## src/rtl/aoc_day3_pkg.sv

```systemverilog
// rtl/aoc_day3_pkg.sv - shared types and constants for the day-3 line scheduler
package aoc_day3_pkg;

    localparam int DIGIT_W   = 4;
    localparam logic [DIGIT_W-1:0] MAX_DIGIT = 4'd9;
    localparam int RES_W_DEF = 41;

    typedef enum logic [2:0] {
        ST_IDLE  = 3'd0,
        ST_START = 3'd1,
        ST_FEED  = 3'd2,
        ST_WAIT  = 3'd3,
        ST_ACC   = 3'd4
    } state_e;

endpackage

```

## src/rtl/aoc_day3_if.sv

```systemverilog
// rtl/aoc_day3_if.sv - digit stream and datapath handshake bundle
interface aoc_day3_if
    import aoc_day3_pkg::*;
#(
    parameter int RES_W = RES_W_DEF
);

    logic               in_valid;
    logic               in_ready;
    logic [DIGIT_W-1:0] in_digit;
    logic               in_last;

    logic               dp_start;
    logic               dp_valid;
    logic [DIGIT_W-1:0] dp_digit;
    logic               dp_done;
    logic [RES_W-1:0]   dp_result;
    logic               dp_error;

    // master: digit source plus datapath model; slave: the scheduler
    modport master (
        output in_valid, in_digit, in_last, dp_done, dp_result, dp_error,
        input  in_ready, dp_start, dp_valid, dp_digit
    );

    modport slave (
        input  in_valid, in_digit, in_last, dp_done, dp_result, dp_error,
        output in_ready, dp_start, dp_valid, dp_digit
    );

endinterface

```

## src/rtl/aoc_day3_watchdog.sv

```systemverilog
// rtl/aoc_day3_watchdog.sv - cycle counter that flags a stalled datapath
module aoc_day3_watchdog #(
    parameter int TIMEOUT = 64
) (
    input  logic clk,
    input  logic rst_n,
    input  logic enable,
    input  logic clear,
    output logic expired
);

    localparam int W = (TIMEOUT > 1) ? $clog2(TIMEOUT) : 1;

    logic [W-1:0] count_q;
    logic [W-1:0] count_d;

    // restarts from zero every time enable drops, so each WAIT gets a full budget
    always_comb begin
        count_d = count_q;
        if (clear || !enable) begin
            count_d = '0;
        end else begin
            count_d = count_q + W'(1);
        end
    end

    assign expired = enable && (count_q == W'(TIMEOUT - 1));

    always_ff @(posedge clk or negedge rst_n) begin
        if (!rst_n) begin
            count_q <= '0;
        end else begin
            count_q <= count_d;
        end
    end

endmodule

```

## src/rtl/aoc_day3_sched.sv

```systemverilog
// rtl/aoc_day3_sched.sv - feeds digit lines to the selection datapath and totals results
module aoc_day3_sched
    import aoc_day3_pkg::*;
#(
    parameter int LINE_LEN = 14,
    parameter int RES_W    = RES_W_DEF,
    parameter int SUM_W    = 48,
    parameter int TIMEOUT  = 64
) (
    input  logic             clk,
    input  logic             rst_n,
    input  logic             clr,
    aoc_day3_if.slave        bus,
    output logic [SUM_W-1:0] sum_out,
    output logic [15:0]      lines_out,
    output logic             busy,
    output logic             error
);

    localparam logic [2:0] IDLE  = 3'(ST_IDLE);
    localparam logic [2:0] START = 3'(ST_START);
    localparam logic [2:0] FEED  = 3'(ST_FEED);
    localparam logic [2:0] WAIT  = 3'(ST_WAIT);
    localparam logic [2:0] ACC   = 3'(ST_ACC);

    localparam int CNT_W = $clog2(LINE_LEN + 1);
    localparam int ADD_W = ((RES_W > SUM_W) ? RES_W : SUM_W) + 1;

    logic [2:0]         state_q,    state_d;
    logic [CNT_W-1:0]   cnt_q,      cnt_d;
    logic               dp_valid_q, dp_valid_d;
    logic [DIGIT_W-1:0] dp_digit_q, dp_digit_d;
    logic [RES_W-1:0]   res_q,      res_d;
    logic               derr_q,     derr_d;
    logic [SUM_W-1:0]   sum_q,      sum_d;
    logic [15:0]        lines_q,    lines_d;
    logic               error_q,    error_d;

    logic               accept;
    logic               bad_digit;
    logic               wd_expired;
    logic [ADD_W-1:0]   acc_wide;
    logic               acc_ovf;

    aoc_day3_watchdog #(
        .TIMEOUT (TIMEOUT)
    ) u_watchdog (
        .clk     (clk),
        .rst_n   (rst_n),
        .enable  (state_q == WAIT),
        .clear   (clr),
        .expired (wd_expired)
    );

    assign accept    = bus.in_valid && (state_q == FEED);
    assign bad_digit = bus.in_digit > MAX_DIGIT;

    // widen both operands so any bit past SUM_W counts as a carry-out
    assign acc_wide  = ADD_W'(sum_q) + ADD_W'(res_q);
    assign acc_ovf   = |acc_wide[ADD_W-1:SUM_W];

    always_comb begin
        state_d    = state_q;
        cnt_d      = cnt_q;
        dp_valid_d = 1'b0;
        dp_digit_d = dp_digit_q;
        res_d      = res_q;
        derr_d     = derr_q;
        sum_d      = sum_q;
        lines_d    = lines_q;
        error_d    = error_q;

        if (clr) begin
            state_d    = IDLE;
            cnt_d      = '0;
            dp_digit_d = '0;
            res_d      = '0;
            derr_d     = 1'b0;
            sum_d      = '0;
            lines_d    = '0;
            error_d    = 1'b0;
        end else begin
            case (state_q)
                IDLE: begin
                    cnt_d = '0;
                    if (bus.in_valid) begin
                        state_d = START;
                    end
                end
                START: begin
                    state_d = FEED;
                end
                FEED: begin
                    if (accept) begin
                        dp_valid_d = 1'b1;
                        dp_digit_d = bad_digit ? '0 : bus.in_digit;
                        cnt_d      = cnt_q + CNT_W'(1);
                        if (bad_digit) begin
                            error_d = 1'b1;
                        end
                        // a line ends on in_last or at LINE_LEN digits, whichever comes first
                        if (bus.in_last) begin
                            state_d = WAIT;
                            if (cnt_q != CNT_W'(LINE_LEN - 1)) begin
                                error_d = 1'b1;
                            end
                        end else if (cnt_q == CNT_W'(LINE_LEN - 1)) begin
                            state_d = WAIT;
                            error_d = 1'b1;
                        end
                    end
                end
                WAIT: begin
                    if (bus.dp_done) begin
                        res_d   = bus.dp_result;
                        derr_d  = bus.dp_error;
                        state_d = ACC;
                    end else if (wd_expired) begin
                        error_d = 1'b1;
                        state_d = IDLE;
                    end
                end
                ACC: begin
                    sum_d   = acc_wide[SUM_W-1:0];
                    lines_d = lines_q + 16'd1;
                    if (acc_ovf || derr_q) begin
                        error_d = 1'b1;
                    end
                    state_d = IDLE;
                end
                default: begin
                    state_d = IDLE;
                end
            endcase
        end
    end

    always_ff @(posedge clk or negedge rst_n) begin
        if (!rst_n) begin
            state_q    <= IDLE;
            cnt_q      <= '0;
            dp_valid_q <= 1'b0;
            dp_digit_q <= '0;
            res_q      <= '0;
            derr_q     <= 1'b0;
            sum_q      <= '0;
            lines_q    <= '0;
            error_q    <= 1'b0;
        end else begin
            state_q    <= state_d;
            cnt_q      <= cnt_d;
            dp_valid_q <= dp_valid_d;
            dp_digit_q <= dp_digit_d;
            res_q      <= res_d;
            derr_q     <= derr_d;
            sum_q      <= sum_d;
            lines_q    <= lines_d;
            error_q    <= error_d;
        end
    end

    assign bus.in_ready = (state_q == FEED);
    assign bus.dp_start = (state_q == START);
    assign bus.dp_valid = dp_valid_q;
    assign bus.dp_digit = dp_digit_q;
    assign sum_out      = sum_q;
    assign lines_out    = lines_q;
    assign busy         = (state_q != IDLE);
    assign error        = error_q;

endmodule

```

## src/flat_wrapper.sv

```systemverilog
// flat-port wrapper written by rule: the top's interface ports become plain ports
module aoc_day3_sched_flat import aoc_day3_pkg::*;
#(
    parameter int LINE_LEN = 14,
    parameter int RES_W    = RES_W_DEF,
    parameter int SUM_W    = 48,
    parameter int TIMEOUT  = 64
)
  (clk, rst_n, clr, sum_out, lines_out, busy, error, bus_in_valid, bus_in_digit, bus_in_last, bus_dp_done, bus_dp_result, bus_dp_error, bus_in_ready, bus_dp_start, bus_dp_valid, bus_dp_digit);
  aoc_day3_if #(.RES_W(RES_W)) bus_i ();
  input  logic clk;
  input  logic rst_n;
  input  logic clr;
  output logic [SUM_W-1:0] sum_out;
  output logic [15:0] lines_out;
  output logic busy;
  output logic error;
  input wire logic [$bits(bus_i.in_valid)-1:0] bus_in_valid;
  input wire logic [$bits(bus_i.in_digit)-1:0] bus_in_digit;
  input wire logic [$bits(bus_i.in_last)-1:0] bus_in_last;
  input wire logic [$bits(bus_i.dp_done)-1:0] bus_dp_done;
  input wire logic [$bits(bus_i.dp_result)-1:0] bus_dp_result;
  input wire logic [$bits(bus_i.dp_error)-1:0] bus_dp_error;
  output wire logic [$bits(bus_i.in_ready)-1:0] bus_in_ready;
  output wire logic [$bits(bus_i.dp_start)-1:0] bus_dp_start;
  output wire logic [$bits(bus_i.dp_valid)-1:0] bus_dp_valid;
  output wire logic [$bits(bus_i.dp_digit)-1:0] bus_dp_digit;
  assign bus_i.in_valid = bus_in_valid;
  assign bus_i.in_digit = bus_in_digit;
  assign bus_i.in_last = bus_in_last;
  assign bus_i.dp_done = bus_dp_done;
  assign bus_i.dp_result = bus_dp_result;
  assign bus_i.dp_error = bus_dp_error;
  assign bus_in_ready = bus_i.in_ready;
  assign bus_dp_start = bus_i.dp_start;
  assign bus_dp_valid = bus_i.dp_valid;
  assign bus_dp_digit = bus_i.dp_digit;
  aoc_day3_sched #(.LINE_LEN(LINE_LEN), .RES_W(RES_W), .SUM_W(SUM_W), .TIMEOUT(TIMEOUT)) u_core (.clk(clk), .rst_n(rst_n), .clr(clr), .bus(bus_i), .sum_out(sum_out), .lines_out(lines_out), .busy(busy), .error(error));
endmodule
```

## config.mk

```make
export PLATFORM = ihp-sg13g2
export DESIGN_NAME = aoc_day3_sched_flat
export DESIGN_NICKNAME = d
export VERILOG_FILES = /design/src/rtl/aoc_day3_pkg.sv /design/src/rtl/aoc_day3_if.sv /design/src/rtl/aoc_day3_watchdog.sv /design/src/rtl/aoc_day3_sched.sv /design/src/flat_wrapper.sv
export SDC_FILE = /design/constraint.sdc
export NUM_CORES = 1
export LEC_CHECK = 0
export BUFFER_PORTS_ARGS = -buffer_cell sg13g2_buf_2
export CORE_UTILIZATION = 34
export CTS_BUF_LIST = sg13g2_buf_8
export DETAILED_ROUTE_END_ITERATION = 10
export GPL_ROUTABILITY_DRIVEN = 1
export GPL_TIMING_DRIVEN = 0
export PLACE_DENSITY = 0.48
export SYNTH_ARGS = -nofsm -noshare
export SYNTH_HDL_FRONTEND = slang
export SYNTH_HIERARCHICAL = 1
export SYNTH_SLANG_ARGS = --single-unit
```

## constraint.sdc

```tcl
create_clock -name clk -period 3 [get_ports clk]
set_input_delay 0.9 -clock clk [delete_from_list [all_inputs] [get_ports clk]]
set_output_delay 0.9 -clock clk [all_outputs]
set_load 0.01 [all_outputs]
```

==> run summary <==
ROUTE
------------------------------------------------------------------------------------------
First-pass detailed-route iteration total                                                4
Final ANT Viol Nets                                                                      0
Initial DRC Count                                                                      291
Post-detailed-route DRC marker count                                                     0
Vias                                                                                  7346
Routed length per placed instance                                                  27.6 um
Avg Vias per Cell                                                                     5.87
Overall routed net length                                                          34.5 mm

CLOCK TREE
------------------------------------------------------------------------------------------
Setup fix buffers added after clock tree synthesis                                       0
Number of clock buffers inserted by TritonCTS                                           49
Quantity of gates resized following cts                                                  0
Number of buffers inserted by hold repair at cts                                         0
Clock tree sinks                                                                       125
Clock root buffer master                                                      sg13g2_buf_8
Clock edge transition at the registers on the reported setup and hold paths        0.02 ns
TritonCTS clock tree                                                                 built
Number of levels in the clock H-tree                                                     5
Max Root-Sink Buffers                                                                    3
Source-to-sink clock delay at the later pin of the worst-skew pair                 0.30 ns

DIE
------------------------------------------------------------------------------------------
Core footprint                                                                0.0426 sq mm
Tap Cells                                                                                0
Starting Density                                                                     34.9%
Total I/O pin count                                                                    125
Chip Height                                                                         244 um
Num rows                                                                                54
Width of the die                                                                    244 um
Die Footprint                                                                 0.0596 sq mm

SYNTHESIS
------------------------------------------------------------------------------------------
Top cell types by occurrence after synthesis                                  sg13g2_nor2_1 (155), sg13g2_dfrbpq_1 (125), sg13g2_xnor2_1 (91), sg13g2_inv_1 (75), sg13g2_buf_1 (66)
Cell type contributing the most total cell area after synthesis               sg13g2_dfrbpq_1
Synthesized Nets                                                                      1072
Cell with the most instances after synthesis                                  sg13g2_nor2_1
Syn Std Cell Area                                                             0.0149 sq mm
Post-Syn Area per Cell                                                          14.6 sq um
Synthesized instance count                                                            1020
Ys flop type                                                                  sg13g2_dfrbpq_1
Post-synthesis register bit count                                                      125
Share of the synthesized area in the top cell type                                   41.2%
Top cells by area in the synthesized netlist                                  sg13g2_dfrbpq_1 (41%), sg13g2_xnor2_1 (8.9%), sg13g2_nor2_1 (7.6%)
Synth cell types                                                                        36
Count of warnings emitted by yosys                                                       5
Sequential area share after synthesis                                                41.2%

STA
------------------------------------------------------------------------------------------
Final worst-path cycle share                                                         85.8%
Number of max-fanout violations in the final report                                      1
Number of hold violations in the final report                                            0
Worst Tran Pin Value                                                              0.342 ns
Total negative setup slack                                                            0 ns
Setup-failing EPs final                                                                  0
Max-slew violation count                                                                 0
Worst slew margin relative to its limit                                              86.3%
Time the final worst path needs with I/O delays and setup                          2.57 ns
Fmax                                                                               388 MHz
RSZ-0062 raised after global routing                                                 false
Slack of the critical path                                                        0.425 ns
Skew final                                                                      0.00634 ns

GLOBAL ROUTE
------------------------------------------------------------------------------------------
Vias in the first global route                                                        7775
Largest net degree at the start of global routing                                       17
Global-route wire length before repair                                             52.8 mm
Combined global-route utilization of all metal layers                                7.72%
Initial antenna violation count                                                          0
Aggregate global routing overflow                                                        0

FINISH
------------------------------------------------------------------------------------------
Non-Filler Cell Area, Final                                                   0.0176 sq mm
Share of cells above drive strength 1                                                17.8%
Final layout net count                                                                1302
Area growth from synthesis to layout                                                 18.1%
Multi-input gate area                                                         0.00724 sq mm
Fillers                                                                               2744
Diodes inserted                                                                          0
Sequential standard cell area                                                 0.00612 sq mm

OUTCOME
------------------------------------------------------------------------------------------
Violated checks                                                               max-fanout violations
Status                                                                        complete, but fails checks

SETUP PATH
------------------------------------------------------------------------------------------
Setup Crit Path Kind                                                          flop to flop
Arr. time, crit path                                                               2.75 ns
Type of destination of the critical path                                              flop
Startpoint types                                                                      flop
CP max FO                                                                                8
Data required time at the worst endpoint                                           3.18 ns

HOLD PATH
------------------------------------------------------------------------------------------
Path category of the worst min-delay check                                    flop to flop

PLACED DESIGN
------------------------------------------------------------------------------------------
Final weighted congestion in routability-driven placement                            0.485
Placement-stage worst setup slack                                                 0.407 ns
Port Buffer Count                                                                      124
Placed instance area                                                          0.0164 sq mm
Placed wire-length estimate after detailed placement                               27.2 mm

POWER AND IR DROP
------------------------------------------------------------------------------------------
Standby leakage power                                                              1640 nW
Total power density per cell area                                              238 mW/mm^2
Worst ir drop on vdd                                                             0.00475 V

JOB
------------------------------------------------------------------------------------------
Number of max-cap violations                                                             0

-- placed cells by master (no fill, tap or decap), types with 9 or more instances in the layout --
cell,n
sg13g2_nor2_1,155
sg13g2_buf_2,140
sg13g2_dfrbpq_1,125
sg13g2_buf_1,121
sg13g2_xnor2_1,91
sg13g2_inv_1,78
sg13g2_nand2_1,61
sg13g2_buf_8,59
sg13g2_a22oi_1,59
sg13g2_o21ai_1,57
sg13g2_a21oi_1,50
sg13g2_nand3_1,32
sg13g2_xor2_1,28
sg13g2_and2_1,24
sg13g2_a21o_1,19
sg13g2_nor4_1,19
sg13g2_or2_1,18
sg13g2_nor3_1,15
sg13g2_and3_1,15
sg13g2_buf_4,14
sg13g2_a221oi_1,13
sg13g2_nand2b_1,9
sg13g2_nor2b_1,9
sg13g2_nand4_1,9
-- state kept, by name (all words and copies together) (netlist names) --
signal                     flops
u_core/u_watchdog/count_q      6
u_core/derr_q                  1
u_core/bus.dp_digit            4
u_core/lines_out              16
u_core/res_q                  41
u_core/error                   1
u_core/sum_out                48
u_core/bus.dp_valid            1
u_core/state_q                 3
u_core/cnt_q                   4
-- routing by layer --
layer,vias up,wire [um],track usage (%)
Metal5,-,0,0
Metal4,0,471,0
Metal3,71,15500,12.8
Metal2,3337,18500,18.6
Metal1,3938,-,-
-- kinds of logic after synthesis --
| logic type | synth area share [%] |
|---|---|
| simple gates | 22.4 |
| compound gates | 13.9 |
| buf+inv | 10.2 |
| flops | 41.2 |
| xor+xnor | 11.6 |
| mux | 0.732 |
-- per-stage QoR --
stage               std cells  power [W]  hold WS, ns  utilization [%]
CTS                      1251    0.00422        0.295             41.2
detailed placement       1199    0.00243        0.289             38.5
global placement         1144    0.00242        0.280             37.5
floorplan                1020    0.00234        0.281                -
finish                   1251    0.00418        0.290             41.2
global route             1251    0.00432        0.313             41.2
-- layout make-up --
cell class | count | share of cell area [%]
Multi-Input combinational cell | 713 | 41.2
Sequential cell | 125 | 34.8
Timing Repair Buffer | 179 | 8.67
Clock buffer | 49 | 6.58
Buffer | 107 | 6.31
Inverter | 75 | 2.32
Clock inverter | 3 | 0.0929
-- critical path, stage by stage (launching register included) --
cell	delay, ns
sg13g2_dfrbpq_1	0.17
sg13g2_buf_4	0.09
sg13g2_buf_1	0.16
sg13g2_xnor2_1	0.12
sg13g2_nor4_2	0.23
sg13g2_nand3_1	0.16
sg13g2_a21o_1	0.14
sg13g2_o21ai_1	0.28
sg13g2_a22oi_1	0.19
sg13g2_buf_4	0.13
sg13g2_a221oi_1	0.14
sg13g2_or3_1	0.13
sg13g2_buf_4	0.09
sg13g2_o21ai_1	0.06
sg13g2_a22oi_1	0.09
sg13g2_a21o_1	0.13
sg13g2_mux2_1	0.16
-- power by group --
| group | switching, W | internal, W |
|---|---|---|
| sequential | 0.00000339 | 0.00227 |
| combinational | 0.0000869 | 0.0000497 |
| clock | 0.000577 | 0.00119 |
-- final timing paths --
kind | depth (start not counted) | end | slack, ns | from
worst max-delay path | 16 | u_core/sum_out[39]$_DFFE_PN0P_ | 0.43 | u_core/res_q[16]$_DFFE_PN0P_
worst max register to register | 16 | u_core/sum_out[39]$_DFFE_PN0P_ | 0.43 | u_core/res_q[16]$_DFFE_PN0P_
worst min register to register | 2 | u_core/bus.dp_digit[1]$_DFFE_PN0P_ | 0.29 | u_core/bus.dp_digit[1]$_DFFE_PN0P_
worst min-delay path | 2 | u_core/bus.dp_digit[1]$_DFFE_PN0P_ | 0.29 | u_core/bus.dp_digit[1]$_DFFE_PN0P_
min in group asynchronous | 3 | u_core/sum_out[17]$_DFFE_PN0P_ | 1.14 | rst_n
max in group asynchronous | 5 | u_core/bus.dp_digit[2]$_DFFE_PN0P_ | 1.23 | rst_n
No activity file was read; power rests on OpenSTA's default activity.
